`src/rtl/riscv_pkg.sv`:
```
// Shared definitions for the RV32I execute/fetch-sequencing slice:
// datapath width, ALUOp encodings and ALU control codes.
package riscv_pkg;

  localparam int XLEN = 32;

  localparam logic [1:0] ALUOP_ADD  = 2'b00;
  localparam logic [1:0] ALUOP_SUB  = 2'b01;
  localparam logic [1:0] ALUOP_FUNC = 2'b10;

  typedef enum logic [2:0] {
    ALU_ADD = 3'b000,
    ALU_SUB = 3'b001,
    ALU_AND = 3'b010,
    ALU_OR  = 3'b011,
    ALU_XOR = 3'b100,
    ALU_SLT = 3'b101
  } alu_ctrl_t;

endpackage

```
`src/rtl/riscv_alu_pc_unit_if.sv`:
```
// Bus bundle between the core's control/regfile side and the ALU/PC slice.
interface riscv_alu_pc_unit_if;
  import riscv_pkg::*;

  logic            pc_src;
  logic [XLEN-1:0] imm_ext;
  logic [1:0]      alu_op;
  logic [2:0]      func3;
  logic            op5;
  logic            func7_5;
  logic [XLEN-1:0] alu_in1;
  logic [XLEN-1:0] alu_in2;
  logic [XLEN-1:0] pc;
  logic [XLEN-1:0] pc_plus4;
  logic [XLEN-1:0] pc_target;
  logic [2:0]      alu_control;
  logic [XLEN-1:0] alu_out;
  logic            z_flag;
  logic            c_flag;
  logic            ov_flag;

  modport slave (
    input  pc_src, imm_ext, alu_op, func3, op5, func7_5, alu_in1, alu_in2,
    output pc, pc_plus4, pc_target, alu_control, alu_out, z_flag, c_flag, ov_flag
  );

  modport master (
    output pc_src, imm_ext, alu_op, func3, op5, func7_5, alu_in1, alu_in2,
    input  pc, pc_plus4, pc_target, alu_control, alu_out, z_flag, c_flag, ov_flag
  );

endinterface

```
`src/rtl/riscv_alu_pc_unit_alu_core.sv`:
```
// 32-bit ALU datapath with zero/carry/overflow flags; sub and slt share one adder.
module riscv_alu_pc_unit_alu_core
  import riscv_pkg::*;
(
  input  logic [2:0]      alu_control,
  input  logic [XLEN-1:0] a,
  input  logic [XLEN-1:0] b,
  output logic [XLEN-1:0] result,
  output logic            z_flag,
  output logic            c_flag,
  output logic            ov_flag
);

  logic            sub_mode;
  logic            arith;
  logic [XLEN-1:0] b_op;
  logic [XLEN:0]   sum;
  logic            overflow;

  // Shared adder: subtraction is a + ~b + 1, overflow judged on the inverted operand
  always_comb begin
    sub_mode = (alu_control == ALU_SUB) || (alu_control == ALU_SLT);
    arith    = sub_mode || (alu_control == ALU_ADD);
    b_op     = sub_mode ? ~b : b;
    sum      = {1'b0, a} + {1'b0, b_op} + {{XLEN{1'b0}}, sub_mode};
    overflow = (a[XLEN-1] == b_op[XLEN-1]) && (sum[XLEN-1] != a[XLEN-1]);
  end

  // Result select and flags
  always_comb begin
    result = {XLEN{1'b0}};
    case (alu_control)
      ALU_ADD: result = sum[XLEN-1:0];
      ALU_SUB: result = sum[XLEN-1:0];
      ALU_AND: result = a & b;
      ALU_OR:  result = a | b;
      ALU_XOR: result = a ^ b;
      ALU_SLT: result = {{(XLEN-1){1'b0}}, sum[XLEN-1] ^ overflow};
      default: result = {XLEN{1'b0}};
    endcase
    z_flag  = (result == {XLEN{1'b0}});
    c_flag  = arith & sum[XLEN];
    ov_flag = arith & overflow;
  end

endmodule

```
`src/rtl/riscv_alu_pc_unit_alu_ctrl_dec.sv`:
```
// ALU control decoder: maps ALUOp/funct3/funct7[5]/op[5] to a 3-bit ALU code.
module riscv_alu_pc_unit_alu_ctrl_dec
  import riscv_pkg::*;
(
  input  logic [1:0] alu_op,
  input  logic [2:0] func3,
  input  logic       op5,
  input  logic       func7_5,
  output logic [2:0] alu_control
);

  // Decode; unlisted combinations fall back to add so the output is never X
  always_comb begin
    alu_control = ALU_ADD;
    case (alu_op)
      ALUOP_ADD: alu_control = ALU_ADD;
      ALUOP_SUB: alu_control = ALU_SUB;
      ALUOP_FUNC: begin
        case (func3)
          // bit30 only means sub for R-type; addi may carry it as immediate data
          3'b000: begin
            if (op5 & func7_5) begin
              alu_control = ALU_SUB;
            end else begin
              alu_control = ALU_ADD;
            end
          end
          3'b010:  alu_control = ALU_SLT;
          3'b100:  alu_control = ALU_XOR;
          3'b110:  alu_control = ALU_OR;
          3'b111:  alu_control = ALU_AND;
          default: alu_control = ALU_ADD;
        endcase
      end
      default: alu_control = ALU_ADD;
    endcase
  end

endmodule

```
`src/rtl/riscv_alu_pc_unit.sv`:
```
// Execute/fetch-sequencing slice of the single-cycle RV32I core:
// PC register, next-PC adders, ALU control decoder and ALU.
module riscv_alu_pc_unit #(
  parameter int              XLEN     = 32,
  parameter logic [XLEN-1:0] RESET_PC = 32'h0000_0000
) (
  input logic                clk,
  input logic                rst,
  riscv_alu_pc_unit_if.slave bus
);

  logic [XLEN-1:0] pc_reg;
  logic [XLEN-1:0] pc_plus4;
  logic [XLEN-1:0] pc_target;
  logic [XLEN-1:0] pc_next;

  // Next-PC arithmetic wraps silently modulo 2^XLEN
  always_comb begin
    pc_plus4  = pc_reg + XLEN'(32'd4);
    pc_target = pc_reg + bus.imm_ext;
    if (bus.pc_src) begin
      pc_next = pc_target;
    end else begin
      pc_next = pc_plus4;
    end
  end

  // Program counter register
  always_ff @(posedge clk or posedge rst) begin
    if (rst) begin
      pc_reg <= RESET_PC;
    end else begin
      pc_reg <= pc_next;
    end
  end

  assign bus.pc        = pc_reg;
  assign bus.pc_plus4  = pc_plus4;
  assign bus.pc_target = pc_target;

  riscv_alu_pc_unit_alu_ctrl_dec u_dec (
    .alu_op      (bus.alu_op),
    .func3       (bus.func3),
    .op5         (bus.op5),
    .func7_5     (bus.func7_5),
    .alu_control (bus.alu_control)
  );

  riscv_alu_pc_unit_alu_core u_alu (
    .alu_control (bus.alu_control),
    .a           (bus.alu_in1),
    .b           (bus.alu_in2),
    .result      (bus.alu_out),
    .z_flag      (bus.z_flag),
    .c_flag      (bus.c_flag),
    .ov_flag     (bus.ov_flag)
  );

endmodule

```
`src/flat_wrapper.sv`:
```
// flat-port wrapper written by rule: the top's interface ports become plain ports
module riscv_alu_pc_unit_flat 
#(
  parameter int              XLEN     = 32,
  parameter logic [XLEN-1:0] RESET_PC = 32'h0000_0000
)
  (clk, rst, bus_pc_src, bus_imm_ext, bus_alu_op, bus_func3, bus_op5, bus_func7_5, bus_alu_in1, bus_alu_in2, bus_pc, bus_pc_plus4, bus_pc_target, bus_alu_control, bus_alu_out, bus_z_flag, bus_c_flag, bus_ov_flag);
  riscv_alu_pc_unit_if bus_i ();
  input logic clk;
  input logic rst;
  input wire logic [$bits(bus_i.pc_src)-1:0] bus_pc_src;
  input wire logic [$bits(bus_i.imm_ext)-1:0] bus_imm_ext;
  input wire logic [$bits(bus_i.alu_op)-1:0] bus_alu_op;
  input wire logic [$bits(bus_i.func3)-1:0] bus_func3;
  input wire logic [$bits(bus_i.op5)-1:0] bus_op5;
  input wire logic [$bits(bus_i.func7_5)-1:0] bus_func7_5;
  input wire logic [$bits(bus_i.alu_in1)-1:0] bus_alu_in1;
  input wire logic [$bits(bus_i.alu_in2)-1:0] bus_alu_in2;
  output wire logic [$bits(bus_i.pc)-1:0] bus_pc;
  output wire logic [$bits(bus_i.pc_plus4)-1:0] bus_pc_plus4;
  output wire logic [$bits(bus_i.pc_target)-1:0] bus_pc_target;
  output wire logic [$bits(bus_i.alu_control)-1:0] bus_alu_control;
  output wire logic [$bits(bus_i.alu_out)-1:0] bus_alu_out;
  output wire logic [$bits(bus_i.z_flag)-1:0] bus_z_flag;
  output wire logic [$bits(bus_i.c_flag)-1:0] bus_c_flag;
  output wire logic [$bits(bus_i.ov_flag)-1:0] bus_ov_flag;
  assign bus_i.pc_src = bus_pc_src;
  assign bus_i.imm_ext = bus_imm_ext;
  assign bus_i.alu_op = bus_alu_op;
  assign bus_i.func3 = bus_func3;
  assign bus_i.op5 = bus_op5;
  assign bus_i.func7_5 = bus_func7_5;
  assign bus_i.alu_in1 = bus_alu_in1;
  assign bus_i.alu_in2 = bus_alu_in2;
  assign bus_pc = bus_i.pc;
  assign bus_pc_plus4 = bus_i.pc_plus4;
  assign bus_pc_target = bus_i.pc_target;
  assign bus_alu_control = bus_i.alu_control;
  assign bus_alu_out = bus_i.alu_out;
  assign bus_z_flag = bus_i.z_flag;
  assign bus_c_flag = bus_i.c_flag;
  assign bus_ov_flag = bus_i.ov_flag;
  riscv_alu_pc_unit #(.XLEN(XLEN), .RESET_PC(RESET_PC)) u_core (.clk(clk), .rst(rst), .bus(bus_i));
endmodule
```
`config.mk`:
```
export PLATFORM = ihp-sg13g2
export DESIGN_NAME = riscv_alu_pc_unit_flat
export DESIGN_NICKNAME = d
export VERILOG_FILES = /design/src/rtl/riscv_pkg.sv /design/src/rtl/riscv_alu_pc_unit_if.sv /design/src/rtl/riscv_alu_pc_unit_alu_core.sv /design/src/rtl/riscv_alu_pc_unit_alu_ctrl_dec.sv /design/src/rtl/riscv_alu_pc_unit.sv /design/src/flat_wrapper.sv
export SDC_FILE = /design/constraint.sdc
export NUM_CORES = 1
export LEC_CHECK = 0
export ABC_AREA = 1
export BUFFER_PORTS_ARGS = -buffer_cell sg13g2_buf_2
export CAP_MARGIN = 30
export CORE_MARGIN = 24
export CORE_UTILIZATION = 53
export DETAILED_ROUTE_END_ITERATION = 12
export GPL_ROUTABILITY_DRIVEN = 0
export PLACE_DENSITY = 0.84
export SLEW_MARGIN = 10
export SYNTH_ARGS = -nofsm -noshare
export SYNTH_HDL_FRONTEND = slang
export SYNTH_SLANG_ARGS = --single-unit
```
`constraint.sdc`:
```
create_clock -name clk -period 8.45 [get_ports clk]
set_input_delay 1.69 -clock clk [delete_from_list [all_inputs] [get_ports clk]]
set_output_delay 1.69 -clock clk [all_outputs]
set_load 0.01 [all_outputs]
```
======== After elaboration in Yosys (flattened, before gate mapping) ========
Index checks and enable logic that the tools add are counted.
storage, ports and cells
  register bits ........................... 32
  input port bits ......................... 106
  output and inout port bits .............. 134
  logic and storage cells ................. 39
cells by class
  $add $sub $neg .......................... 4
  equality and inequality tests ........... 13
  muxes and demuxes ....................... 6
  bitwise operators ....................... 8
  reductions and logical operators ........ 7
operators with widths
  kind                                                                   number
  32-bit one-hot mux with 5 select lines                                 1
  32-bit two-way mux                                                     2
  32-bit by 32-bit adder with 33-bit output                              1
  33-bit by 1-bit adder with 33-bit output                               1
  32-bit by 3-bit adder with 32-bit output, second input constant        1
  32-bit adder                                                           1
  32-bit bitwise AND                                                     1
  32-bit logical NOT                                                     1
  32-bit NOT                                                             1
  32-bit bitwise OR                                                      1
  32-bit XOR                                                             1
  3-bit equality test, second input constant                             5
  3-bit one-hot mux with 5 select lines                                  1
  3-bit by 2-bit equality test with 1-bit output, second input constant  3
  3-bit logical NOT                                                      2
  3-bit one-hot mux with 2 select lines                                  1
  1-bit bitwise AND                                                      3
  3-bit by 1-bit equality test with 1-bit output, second input constant  1
  2-bit by 1-bit equality test with 1-bit output, second input constant  1
  2-bit equality test, second input constant                             1
  1-bit logical OR                                                       2
  2-bit OR reduction                                                     1
  1-bit equality test                                                    1
  1-bit logical AND                                                      1
  other kinds (3)                                                        3

======== Logic depth before layout (Yosys ltp) ========
Gate-level depths: netlist of the first run.
  word-level depth ........................ 14
  depth in mapped cells ................... 45
  depth with buffers taken out ............ 44

======== Cells and area by module ========
Synthesis of the first run repeated with hierarchy kept, for this count alone.
unflattened totals
  cells, all modules ...................... 1091
  area total of the unflattened synthesis .. 10736.4 um^2
by module, submodules not included
  module                          times used  cells each  area an instance (um^2)  sequential area each (um^2)
  riscv_alu_pc_unit               1           455         5468.6                   1567.6
  riscv_alu_pc_unit_alu_core      1           623         5155.3                   0.0
  riscv_alu_pc_unit_alu_ctrl_dec  1           13          112.5                    0.0

======== Worst setup path before layout of the first run ========
Ideal clock, no wire load.
  path type ............................... input port to output port
  start ................................... input bus_func3[1]
  end ..................................... output bus_z_flag
  arrival time ............................ 4.666 ns
  data required time ...................... 6.760 ns
  path slack .............................. 2.094 ns
  cell stages on the path ................. 42
  cells stage by stage .................... nand2_2 -> nor3_2 -> inv_4 -> nand2_2 -> buf_8 -> nand2_2 -> nand2_2 -> nand2_1 -> nand2_1 -> nor2b_2 -> nor2b_1 -> nand2_2 -> nand2_2 -> a21oi_2 -> nand2_2 -> nand2_2 -> nand3_1 -> nand2_2 -> [6 not listed] -> nand3_1 -> nand2_2 -> nand3_1 -> nand2_2 -> nand3_1 -> nand2_1 -> nand3_1 -> nand2_2 -> nand3_1 -> nor2b_2 -> nand3_1 -> nand2_2 -> nor2b_1 -> o21ai_1 -> nand2_2 -> nor2_2 -> nand3_1 -> nor2_1
on the way
  word-level cells in the longest chain between the ends .. 13
  elaborated cells between the ends (all ways) .. 24
ends and longest elaborated chain
  what                                                                                          line                                                                RTL
  from (decl)                                                                                   flat_wrapper.sv:14                                                  input wire logic [$bits(bus_i.func3)-1:0] bus_func3;
  3-bit equality test (tied with other cells)                                                   riscv_alu_pc_unit_alu_ctrl_dec.sv:19                                case (func3)
  3-bit one-hot mux with 5 select lines (*)                                                     riscv_alu_pc_unit_alu_ctrl_dec.sv:19
  3-bit one-hot mux with 2 select lines (*)                                                     riscv_alu_pc_unit_alu_ctrl_dec.sv:15                                case (alu_op)
  via bus_alu_control[1]                                                                        flat_wrapper.sv:22                                                  output wire logic [$bits(bus_i.alu_control)-1:0] bus_alu_control;
  3-bit by 1-bit equality test with 1-bit output / 3-bit equality test (equally long branches)  riscv_alu_pc_unit_alu_core.sv:22, riscv_alu_pc_unit_alu_core.sv:32
  1-bit logical OR                                                                              riscv_alu_pc_unit_alu_core.sv:22                                    sub_mode = (alu_control == ALU_SUB) || (alu_control == ALU_SLT);
  32-bit two-way mux                                                                            riscv_alu_pc_unit_alu_core.sv:24                                    b_op = sub_mode ? ~b : b;
  32-bit by 32-bit adder with 33-bit output                                                     riscv_alu_pc_unit_alu_core.sv:25                                    sum = {1'b0, a} + {1'b0, b_op} + {{XLEN{1'b0}}, sub_mode};
  33-bit by 1-bit adder with 33-bit output                                                      riscv_alu_pc_unit_alu_core.sv:25
  1-bit != test                                                                                 riscv_alu_pc_unit_alu_core.sv:26                                    overflow = (a[XLEN-1] == b_op[XLEN-1]) && (sum[XLEN-1] != a[XLEN-1]);
  1-bit logical AND                                                                             riscv_alu_pc_unit_alu_core.sv:26
  1-bit XOR                                                                                     riscv_alu_pc_unit_alu_core.sv:38                                    ALU_SLT: result = {{(XLEN-1){1'b0}}, sum[XLEN-1] ^ overflow};
  32-bit one-hot mux with 5 select lines (*)                                                    riscv_alu_pc_unit_alu_core.sv:32                                    case (alu_control)
  via bus_alu_out[0]                                                                            flat_wrapper.sv:23                                                  output wire logic [$bits(bus_i.alu_out)-1:0] bus_alu_out;
  32-bit logical NOT (*)                                                                        riscv_alu_pc_unit_alu_core.sv:41                                    z_flag = (result == {XLEN{1'b0}});
  to (decl)                                                                                     flat_wrapper.sv:24                                                  output wire logic [$bits(bus_i.z_flag)-1:0] bus_z_flag;
Mark *: on every way through the listed nets, which the timed path passes. The rest lies on a longest branch.

======== Worst setup path in the final report of the first run ========
  start ................................... input bus_func3[2]
  end ..................................... output bus_z_flag
on the way
  word-level cells in the longest chain between the ends .. 13
  elaborated cells between the ends (all ways) .. 24
ends and longest elaborated chain
  what                                                                                          line
  3-bit equality test (tied with other cells)                                                   riscv_alu_pc_unit_alu_ctrl_dec.sv:19
  3-bit one-hot mux with 5 select lines (*)                                                     riscv_alu_pc_unit_alu_ctrl_dec.sv:19
  3-bit one-hot mux with 2 select lines (*)                                                     riscv_alu_pc_unit_alu_ctrl_dec.sv:15
  3-bit by 1-bit equality test with 1-bit output / 3-bit equality test (equally long branches)  riscv_alu_pc_unit_alu_core.sv:22, riscv_alu_pc_unit_alu_core.sv:32
  1-bit logical OR                                                                              riscv_alu_pc_unit_alu_core.sv:22
  32-bit two-way mux                                                                            riscv_alu_pc_unit_alu_core.sv:24
  32-bit by 32-bit adder with 33-bit output                                                     riscv_alu_pc_unit_alu_core.sv:25
  33-bit by 1-bit adder with 33-bit output                                                      riscv_alu_pc_unit_alu_core.sv:25
  1-bit != test                                                                                 riscv_alu_pc_unit_alu_core.sv:26
  1-bit logical AND                                                                             riscv_alu_pc_unit_alu_core.sv:26
  1-bit XOR                                                                                     riscv_alu_pc_unit_alu_core.sv:38
  32-bit one-hot mux with 5 select lines (*)                                                    riscv_alu_pc_unit_alu_core.sv:32
  32-bit logical NOT (*)                                                                        riscv_alu_pc_unit_alu_core.sv:41
Every way passes the cells marked *; elsewhere a longest branch is shown, timed or not.

==> out/qor.txt, run 1 <==
=================================================================================
Half-perimeter wire length after detailed placement                       25.5 mm
Time the final worst path needs with I/O delays and setup                 7.15 ns
Post-Synthesis Net Count                                                    1,150
Final Routed Wirelength                                                   28.9 mm
Root cell of the clock tree                                          sg13g2_buf_8
Highest clock rate                                                        140 MHz
Classification of the worst setup path                                     in2out
Tapcell Cnt                                                                     0
Total clock buffers created by CTS                                              9
Library cell occupying the most area in the post-synthesis netlist   sg13g2_nand2_1
Post-CTS setup repair buffer count                                              0
Number of hold violations in the final report                                   0
Leakage power                                                              457 nW
Result of the run                                                       completed
Share of synthesized area occupied by flip-flops and latches                15.0%
Number of sinks on the clock net                                               32
Most used cell, CP                                                   sg13g2_nand3_1
Number of synthesized register bits                                            32
Average routed wire per standard cell                                     22.3 um
Arrival time at the worst endpoint                                        5.46 ns
Vias after detailed routing                                                 7,045
Measured slew at the worst slew-check pin                                0.348 ns
CTS tree                                                                     done
Primary flip-flop cell chosen by synthesis mapping                   sg13g2_dfrbpq_1
Count of TritonRoute iterations in the first routing pass                       4
Count of different cell masters after synthesis                                31
Final layout net count                                                      1,404
Number of nets with antenna violations after detailed routing                   0
PD cells                                                              111 mW/mm^2
I/O Buffers                                                                   239
Count of inserted antenna diode cells                                           0
Number of endpoints failing setup at the final stage                            0
First-iteration detailed-routing DRC count                                    446
Biggest fanout along the worst timing path                                      8
Worst EP required                                                         6.76 ns
Internal cell power                                                    0.000803 W
Power share of the sequential group                                         25.5%
Count of unresolved DRC violations after routing                                0
Area delta synth->final                                                     22.9%
Worst-path clk slew                                                       0.03 ns
Cell Area, Synth                                                     0.0104 sq mm
Max transition margin                                                       86.1%
Setup repair after global routing missed its margin                         false
CP startpoint kind                                                      input pin
Largest stage delay on the critical path                                  0.25 ns
Final Worst Setup Slack                                                   1.30 ns
Max cap viols                                                                   0
Die Span X                                                                 188 um
Hold buffer count at cts                                                        0
Pins over their fanout limit                                                    0
Sum of overflow across all layers after global routing                          0
Peak VDD IR                                                               2.86 mV
Comb power frac                                                             66.1%
Area of the die                                                      0.0354 sq mm
Proportion of power drawn by the clock network                               8.4%
Max FFs per register                                                           32
Maximum number of pins on one net before global-route repair                    9
Sort of element at the end of the critical path                        output pin
Max Root-Sink Buffers                                                           2
Net load switching power                                               0.000622 W
Mean number of vias per cell                                                 5.44
Via count of the first global-routing pass                                  6,904
Synth warnings                                                                  1
Average cell area after synthesis                                      9.98 sq um
Final-layout setup total negative slack                                      0 ns
Number of slew-limit violations in the final report                             0
Effective utilization at floorplan                                          54.6%
Proportion of layout cells with a drive suffix above 1                      22.6%
Most used standard cell by instance count after synthesis            sg13g2_nand2_1
Worst-path cell with the longest stage delay                         sg13g2_buf_1
Most numerous cell types in the synthesized netlist                  sg13g2_nand2_1 (217), sg13g2_inv_1 (179), sg13g2_nor2_1 (92), sg13g2_o21ai_1 (70), sg13g2_xnor2_1 (67)
Global-route wire length before repair                                    44.0 mm
Die Ht                                                                     188 um
Quantity of gates resized following cts                                         0
Switching share of power                                                    43.6%
Cells taking the most area after synthesis                           sg13g2_nand2_1 (15%), sg13g2_dfrbpq_1 (15%), sg13g2_inv_1 (9.4%)
Type of the worst min-delay path                                          reg2reg
Number of placement rows                                                       36
Final clock period utilization by the worst path                            84.6%
Clock Latency Late Sink                                                   0.17 ns
Clk_skew                                                               0.00217 ns
Initial antenna violation count                                                 0
Count of pins on the block boundary                                           240
Total global-route track usage                                              10.5%
Placement Setup Slack                                                     1.36 ns
Area of the core                                                     0.0191 sq mm
Synth top area share                                                        15.1%
H-tree Lvls                                                                     3
Post-synthesis cell count                                                   1,044
=================================================================================
## stage by stage
step / utilization (%) / total power, W / cells / hold slack (ns) / instance area, sq um
after detailed placement: 66.0 / 0.00130 / 1287 / 0.373 / 12600
after global placement: 66.0 / 0.00128 / 1287 / 0.375 / 12600
after CTS: 67.1 / 0.00143 / 1296 / 0.384 / 12800
final: 67.1 / 0.00143 / 1296 / 0.384 / 12800
after floorplan: - / 0.000907 / 1044 / 0.361 / 10400
after global routing: 67.1 / 0.00154 / 1296 / 0.403 / 12800
## layer usage
| layer | vias to the layer above | global-route usage, % | wire [um] |
|---|---|---|---|
| Metal1 | 3788 | - | - |
| Metal4 | 3 | 0.436 | 993 |
| Metal3 | 164 | 17.4 | 13300 |
| Metal5 | - | 0 | 29 |
| Metal2 | 3090 | 25.2 | 14500 |
## logic make-up (layout without fill, tap and decap cells)
| kind of cell | count (synthesis) | count (layout) | share of synthesized area [%] |
|---|---|---|---|
| xor+xnor | 78 | 78 | 10.9 |
| flops | 32 | 32 | 15.0 |
| compound gates | 151 | 151 | 14.0 |
| mux | 29 | 29 | 5.05 |
| buf+inv | 206 | 458 | 11.5 |
| simple gates | 548 | 548 | 43.5 |
## cell usage in the layout, fill, tap and decap left out, types with 5 or more instances in the layout
cell             count
sg13g2_buf_2       239
sg13g2_nand2_1     217
sg13g2_inv_1       179
sg13g2_nor2_1       92
sg13g2_o21ai_1      70
sg13g2_xnor2_1      67
sg13g2_nand2b_1     65
sg13g2_nand3_1      60
sg13g2_nor2b_1      46
sg13g2_a21oi_1      44
sg13g2_dfrbpq_1     32
sg13g2_nand2_2      31
sg13g2_a22oi_1      31
sg13g2_mux2_1       29
sg13g2_buf_1        28
sg13g2_xor2_1       11
sg13g2_and2_1       10
sg13g2_buf_8         9
sg13g2_nor3_1        6
sg13g2_nor4_1        5
## worst max-delay path, delay by kind of cell
family                 cells  cell delay, ns
XOR/XNOR                   2            0.21
buffers and inverters      6            0.78
AND/OR/NAND/NOR           32            2.78
## path summary, 6_finish.rpt
| kind | slack (ns) | cells after the start | start | to |
|---|---|---|---|---|
| worst max-delay path | 1.30 | 40 | bus_func3[2] | bus_z_flag |
| worst min-delay path | 0.38 | 1 | u_core.bus.pc[0] | u_core.bus.pc[0] |
| worst max register to register | 4.59 | 30 | u_core.bus.pc[2] | u_core.bus.pc[31] |
| worst min register to register | 0.38 | 1 | u_core.bus.pc[0] | u_core.bus.pc[0] |
| max in group asynchronous | 6.04 | 4 | rst | u_core.bus.pc[23] |
| min in group asynchronous | 1.84 | 2 | rst | u_core.bus.pc[17] |
## power groups by stage
| stage | clock [W] | combinational (W) | sequential, W |
|---|---|---|---|
| finish | 0.000120 | 0.000942 | 0.000364 |
| global route | 0.000130 | 0.00104 | 0.000373 |
| CTS | 0.000123 | 0.000947 | 0.000365 |
| detailed placement | 0 | 0.000939 | 0.000366 |
| global placement | 0 | 0.000919 | 0.000362 |
| floorplan | 0 | 0.000539 | 0.000368 |
## cell type report
type                       instances  area (sq um)
fill                            1095          6270
timing repair buffer             267          2370
clock buffer                       9           212
inverter                         182          1000
sequential                        32          1570
multi-input combinational        806          7650
(Power assumes the default switching activity.)
==> run 2, diff against run 1 <==
Clock period 8.45 ns to 7.2 ns, I/O delays scaled along.
==> run 2 against run 1 <==
Sequential share of layout area did not move. Power rose by 18%. Critical endpoint unchanged. Global-route usage fell by 0.076 points. Sequential cell count did not move. Clock power rose by 18%. First-iteration DRC count fell by 10%. Clock-buffer cell count did not move. Non-clock buffer count did not move. Routed wire length fell by 0.58%. Critical path depth did not move.
==> out/qor.txt, run 2 (synthesis results as in run 1) <==
================================================================================
Result of the run                                                      completed   unchanged
Grt Metal3 use                                                             17.4%   about the same
Total global-route track usage                                             10.5%   about the same
Most used cell, CP                                                  sg13g2_nand3_1   unchanged
Final-layout fill cell count                                               1,092   was 1,095
Fraction of the core area covered by cells at the end of the flow          67.1%   unchanged
Max transition margin                                                      86.1%   about the same
Worst EP required                                                        5.76 ns   was 6.76 ns
Root cell of the clock tree                                         sg13g2_buf_8   unchanged
Average routed wire per standard cell                                    22.1 um   was 22.3 um
Die Span X                                                                188 um   unchanged
Hold buffer count at cts                                                       0   unchanged
Metal4 track utilization from global routing                                  0%   was 0.436%
CP startpoint kind                                                     input pin   unchanged
Total power draw                                                       0.00168 W   was 0.00143 W
Type of the worst min-delay path                                         reg2reg   unchanged
Setup repair after global routing missed its margin                        false   unchanged
Number of endpoints failing setup at the final stage                           0   unchanged
Via count of the first global-routing pass                                 6,772   was 6,904
Time the final worst path needs with I/O delays and setup                6.68 ns
Number of slew-limit violations in the final report                            0   unchanged
Biggest fanout along the worst timing path                                     8   unchanged
Count of TritonRoute iterations in the first routing pass                      4   unchanged
Initial antenna violation count                                                0   unchanged
Tapcell Cnt                                                                    0   unchanged
Final layout net count                                                     1,404   unchanged
Number of nets with antenna violations after detailed routing                  0   unchanged
Final clock period utilization by the worst path                           92.7%
Largest stage delay on the critical path                                 0.25 ns   about the same
I/O Buffers                                                                  239   unchanged
Highest-count cells in the layout ignoring fill and taps            sg13g2_buf_2 (239), sg13g2_nand2_1 (217), sg13g2_inv_1 (179)   unchanged
CTS tree                                                                    done   unchanged
Sort of element at the end of the critical path                       output pin   unchanged
Global-route wire length before repair                                   43.5 mm   was 44.0 mm
Quantity of gates resized following cts                                        0   unchanged
Worst-path cell with the longest stage delay                        sg13g2_buf_1   unchanged
Final-layout setup total negative slack                                     0 ns   unchanged
H-tree Lvls                                                                    3   unchanged
Total clock buffers created by CTS                                             9   unchanged
Placement Setup Slack                                                   0.605 ns   was 1.36 ns
Clock Latency Late Sink                                                  0.18 ns   was 0.17 ns
PD cells                                                             131 mW/mm^2   was 111 mW/mm^2
First-iteration detailed-routing DRC count                                   401   was 446
Number of placement rows                                                      36   unchanged
Most heavily used metal layer in global routing                           Metal2   unchanged
Half-perimeter wire length after detailed placement                      25.5 mm   about the same
Pins over their fanout limit                                                   0   unchanged
Leakage power                                                             456 nW   was 457 nW
Max cap viols                                                                  0   unchanged
Number of instances on the worst hold path                                     1   unchanged
Final Worst Setup Slack                                                 0.525 ns   was 1.30 ns
Clk_skew                                                              0.00409 ns   was 0.00217 ns
Maximum number of pins on one net before global-route repair                   9   unchanged
Mean number of vias per cell                                                5.46   was 5.44
Max Root-Sink Buffers                                                          2   unchanged
Classification of the worst setup path                                    in2out   unchanged
Most common library cell in the layout ignoring fill and taps       sg13g2_buf_2   unchanged
Vias after detailed routing                                                7,078   was 7,045
Max FFs per register                                                          32   unchanged
Peak VDD IR                                                              3.36 mV   was 2.86 mV
Area of the die                                                     0.0354 sq mm   unchanged
Area of the core                                                    0.0191 sq mm   unchanged
Die Ht                                                                    188 um   unchanged
Number of cells on the worst reg-to-reg path                                  37   was 30
Effective utilization at floorplan                                         54.6%   unchanged
Measured slew at the worst slew-check pin                               0.349 ns   was 0.348 ns
Global routing Metal2 resource utilization                                 25.2%   about the same
Worst-path clk slew                                                      0.03 ns   about the same
Sum of overflow across all layers after global routing                         0   unchanged
Highest clock rate                                                       150 MHz
Count of pins on the block boundary                                          240   unchanged
Count of unresolved DRC violations after routing                               0   unchanged
Area delta synth->final                                                    22.9%   unchanged
Number of hold violations in the final report                                  0   unchanged
Proportion of layout cells with a drive suffix above 1                     22.6%   unchanged
Post-CTS setup repair buffer count                                             0   unchanged
Count of inserted antenna diode cells                                          0   unchanged
Number of sinks on the clock net                                              32   unchanged
Arrival time at the worst endpoint                                       5.24 ns   was 5.46 ns
Final Hold Slack                                                        0.387 ns   was 0.384 ns
Final Routed Wirelength                                                  28.7 mm   was 28.9 mm
================================================================================
-- run 2: path summary, 6_finish.rpt --
check | start | to | slack (ns)
setup / recovery | bus_func3[1] | bus_z_flag | 0.52
min in group asynchronous | rst | u_core.bus.pc[16] | 1.58
setup reg to reg | u_core.bus.pc[1] | u_core.bus.pc[31] | 3.40
hold reg to reg | u_core.bus.pc[0] | u_core.bus.pc[0] | 0.39
hold / removal | u_core.bus.pc[0] | u_core.bus.pc[0] | 0.39
max in group asynchronous | rst | u_core.bus.pc[23] | 5.05
-- run 2: layout make-up --
type                    instances  area [sq um]  area share [%]
inverters                     182          1000            7.84
repair buffers                267          2370            18.5
clock buffers                   9           212            1.66
multi-input cells             806          7650            59.7
flip-flops and latches         32          1570            12.2
-- run 2: power by group --
part	internal [W]	total, W	switching (W)
clock	0.0000913	0.000142	0.0000503
sequential	0.000368	0.000427	0.0000590
combinational	0.000483	0.00111	0.000625
-- run 2: worst max-delay path: cells and delay by family --
| family | cells | cell delay [ns] |
|---|---|---|
| xor gates and xnor gates | 2 | 0.22 |
| buffers and inverters | 6 | 0.77 |
| and+or+nand+nor | 32 | 2.81 |
-- run 2: per-stage QoR --
stage,cell area (sq um),cells
after floorplan,10400,1044
after global placement,12600,1287
after detailed placement,12600,1287
after CTS,12800,1296
after global routing,12800,1296
final,12800,1296
-- run 2: layer usage --
layer	vias up	part of all wire [%]	routed length (um)
Metal1	3783	-	-
Metal2	3100	50	14400
Metal3	195	47	13400
Metal4	0	3.1	890
Metal5	-	0	0
==> run 3, diff against run 2 <==
Settings changed: CORE_MARGIN 24 to unset, REMOVE_ABC_BUFFERS set to 1.
==> run 3 against run 2 <==
Maximum frequency is 1.2% higher. Combinational power hardly changed. Setup slack better by 0.080 ns. Cell area hardly changed. Sequential power hardly changed. Global-route usage is 1.3 points higher. First-iteration DRC count is 17% higher. Critical path depth is 4 higher. Critical path type unchanged. Critical endpoint unchanged.
==> out/qor.txt, run 3 (synthesis results as in run 1) <==
============================================================================
Result of the run                                                  completed   unchanged
Area of the core                                                0.0190 sq mm   was 0.0191 sq mm
Measured slew at the worst slew-check pin                           0.279 ns   was 0.349 ns
Leakage power                                                         458 nW   was 456 nW
Classification of the worst setup path                                in2out   unchanged
Number of sinks on the clock net                                          32   unchanged
Mean number of vias per cell                                            5.51   was 5.46
Number of endpoints failing setup at the final stage                       0   unchanged
Sum of overflow across all layers after global routing                     0   unchanged
Die Ht                                                                175 um   was 188 um
Effective utilization at floorplan                                     54.8%   was 54.6%
Total clock buffers created by CTS                                         9   unchanged
Count of TritonRoute iterations in the first routing pass                  5   was 4
Switching share of power                                               43.7%   was 43.8%
I/O Buffers                                                              239   unchanged
Max FFs per register                                                      32   unchanged
Arrival time at the worst endpoint                                   5.16 ns   was 5.24 ns
Hold buffer count at cts                                                   0   unchanged
Placement Setup Slack                                               0.684 ns   was 0.605 ns
Via count of the first global-routing pass                             6,794   was 6,772
Max cap viols                                                              0   unchanged
Post-Place Cells                                                       1,288   was 1,287
PD cells                                                         131 mW/mm^2   about the same
Biggest fanout along the worst timing path                                 8   unchanged
Final clock period utilization by the worst path                       91.6%   was 92.7%
Comb power frac                                                        65.7%   was 66.1%
Highest clock rate                                                   152 MHz   was 150 MHz
Max Root-Sink Buffers                                                      2   unchanged
Setup repair after global routing missed its margin                    false   unchanged
Vias after detailed routing                                            7,145   was 7,078
Fin cells                                                              1,297   was 1,296
Global-route wire length before repair                               42.6 mm   was 43.5 mm
Number of cells on the worst reg-to-reg path                              36   was 37
Largest stage delay on the critical path                             0.22 ns   was 0.25 ns
Root cell of the clock tree                                     sg13g2_buf_8   unchanged
Final-layout setup total negative slack                                 0 ns   unchanged
Final Routed Wirelength                                              27.7 mm   was 28.7 mm
Count of pins on the block boundary                                      240   unchanged
Clock Latency Late Sink                                              0.17 ns   was 0.18 ns
Most used cell, CP                                              sg13g2_nand2_2   was sg13g2_nand3_1
Final-layout fill cell count                                           1,075   was 1,092
Proportion of layout cells with a drive suffix above 1                 22.6%   about the same
Initial antenna violation count                                            0   unchanged
CP startpoint kind                                                 input pin   unchanged
Proportion of power drawn by the clock network                          8.8%   was 8.5%
CTS tree                                                                done   unchanged
Count of inserted antenna diode cells                                      0   unchanged
Number of slew-limit violations in the final report                        0   unchanged
Clk_skew                                                          0.00401 ns   was 0.00409 ns
Area of the die                                                 0.0307 sq mm   was 0.0354 sq mm
Power share of the sequential group                                    25.5%   about the same
Number of instances on the worst hold path                                 1   unchanged
Worst-path cell with the longest stage delay                    sg13g2_buf_1   unchanged
First-iteration detailed-routing DRC count                               468   was 401
Tapcell Cnt                                                                0   unchanged
Number of nets with antenna violations after detailed routing              0   unchanged
Number of placement rows                                                  36   unchanged
Quantity of gates resized following cts                                    0   unchanged
Area delta synth->final                                                22.9%   about the same
Total global-route track usage                                         11.7%   was 10.5%
Net load switching power                                          0.000731 W   was 0.000734 W
Internal cell power                                               0.000943 W   about the same
Sort of element at the end of the critical path                   output pin   unchanged
H-tree Lvls                                                                3   unchanged
Most common library cell in the layout ignoring fill and taps   sg13g2_buf_2   unchanged
Final Worst Setup Slack                                             0.605 ns   was 0.525 ns
Time the final worst path needs with I/O delays and setup            6.60 ns   was 6.68 ns
Highest-count cells in the layout ignoring fill and taps        sg13g2_buf_2 (239), sg13g2_nand2_1 (217), sg13g2_inv_1 (179)   unchanged
Max transition margin                                                  88.9%   was 86.1%
Pins over their fanout limit                                               0   unchanged
Peak VDD IR                                                          3.46 mV   was 3.36 mV
Number of hold violations in the final report                              0   unchanged
Average routed wire per standard cell                                21.4 um   was 22.1 um
Worst-path clk slew                                                  0.03 ns   about the same
Half-perimeter wire length after detailed placement                  24.3 mm   was 25.5 mm
Die Span X                                                            175 um   was 188 um
Count of unresolved DRC violations after routing                           0   unchanged
Type of the worst min-delay path                                     reg2reg   unchanged
Final layout net count                                                 1,405   was 1,404
Worst EP required                                                    5.76 ns   about the same
Post-CTS setup repair buffer count                                         0   unchanged
Maximum number of pins on one net before global-route repair               9   unchanged
============================================================================
[run 3: worst paths after layout]
check                                  from           endpoint  slack (ns)
hold / removal             u_core.bus.pc[1]   u_core.bus.pc[1]        0.37
min in group asynchronous               rst  u_core.bus.pc[13]        1.62
max in group asynchronous               rst  u_core.bus.pc[24]        4.74
setup / recovery               bus_func3[1]         bus_z_flag        0.60
hold reg to reg            u_core.bus.pc[1]   u_core.bus.pc[1]        0.37
setup reg to reg           u_core.bus.pc[1]  u_core.bus.pc[31]        3.40
[run 3: worst max-delay path, delay by kind of cell]
kind	cells	cell delay, ns
AND/OR/NAND/NOR	38	3.09
buffers and inverters	4	0.44
AO/OA/AOI/OAI	2	0.18
[run 3: layout make-up]
type                       count  area, sq um  area share [%]
clock buffer                   9          212            1.66
inverter                     182         1000            7.83
multi-input combinational    806         7650            59.7
sequential                    32         1570            12.2
timing repair buffer         268         2380            18.6
[run 3: power by group through the flow]
stage / clock [W] / sequential (W) / combinational [W]
floorplan: 0 / 0.000435 / 0.000622
global placement: 0 / 0.000425 / 0.00107
detailed placement: 0 / 0.000429 / 0.00109
CTS: 0.000150 / 0.000426 / 0.00110
global route: 0.000158 / 0.000436 / 0.00120
finish: 0.000147 / 0.000427 / 0.00110
[run 3: per-stage QoR]
| step | utilization, % | total power (W) | hold WS, ns | instance area [sq um] |
|---|---|---|---|---|
| CTS | 67.4 | 0.00168 | 0.370 | 12800 |
| global placement | 66.3 | 0.00150 | 0.356 | 12600 |
| detailed placement | 66.3 | 0.00152 | 0.359 | 12600 |
| finish | 67.4 | 0.00167 | 0.374 | 12800 |
| floorplan | - | 0.00106 | 0.365 | 10200 |
| global route | 67.4 | 0.00180 | 0.381 | 12800 |
[run 3: metal layers]
metal | track usage [%] | vias to the layer above | routed length, um
Metal1 | - | 3789 | -
Metal2 | 28.4 | 3150 | 14000
Metal3 | 19.1 | 200 | 12600
Metal4 | 0.354 | 6 | 1170
Metal5 | 0 | - | 23
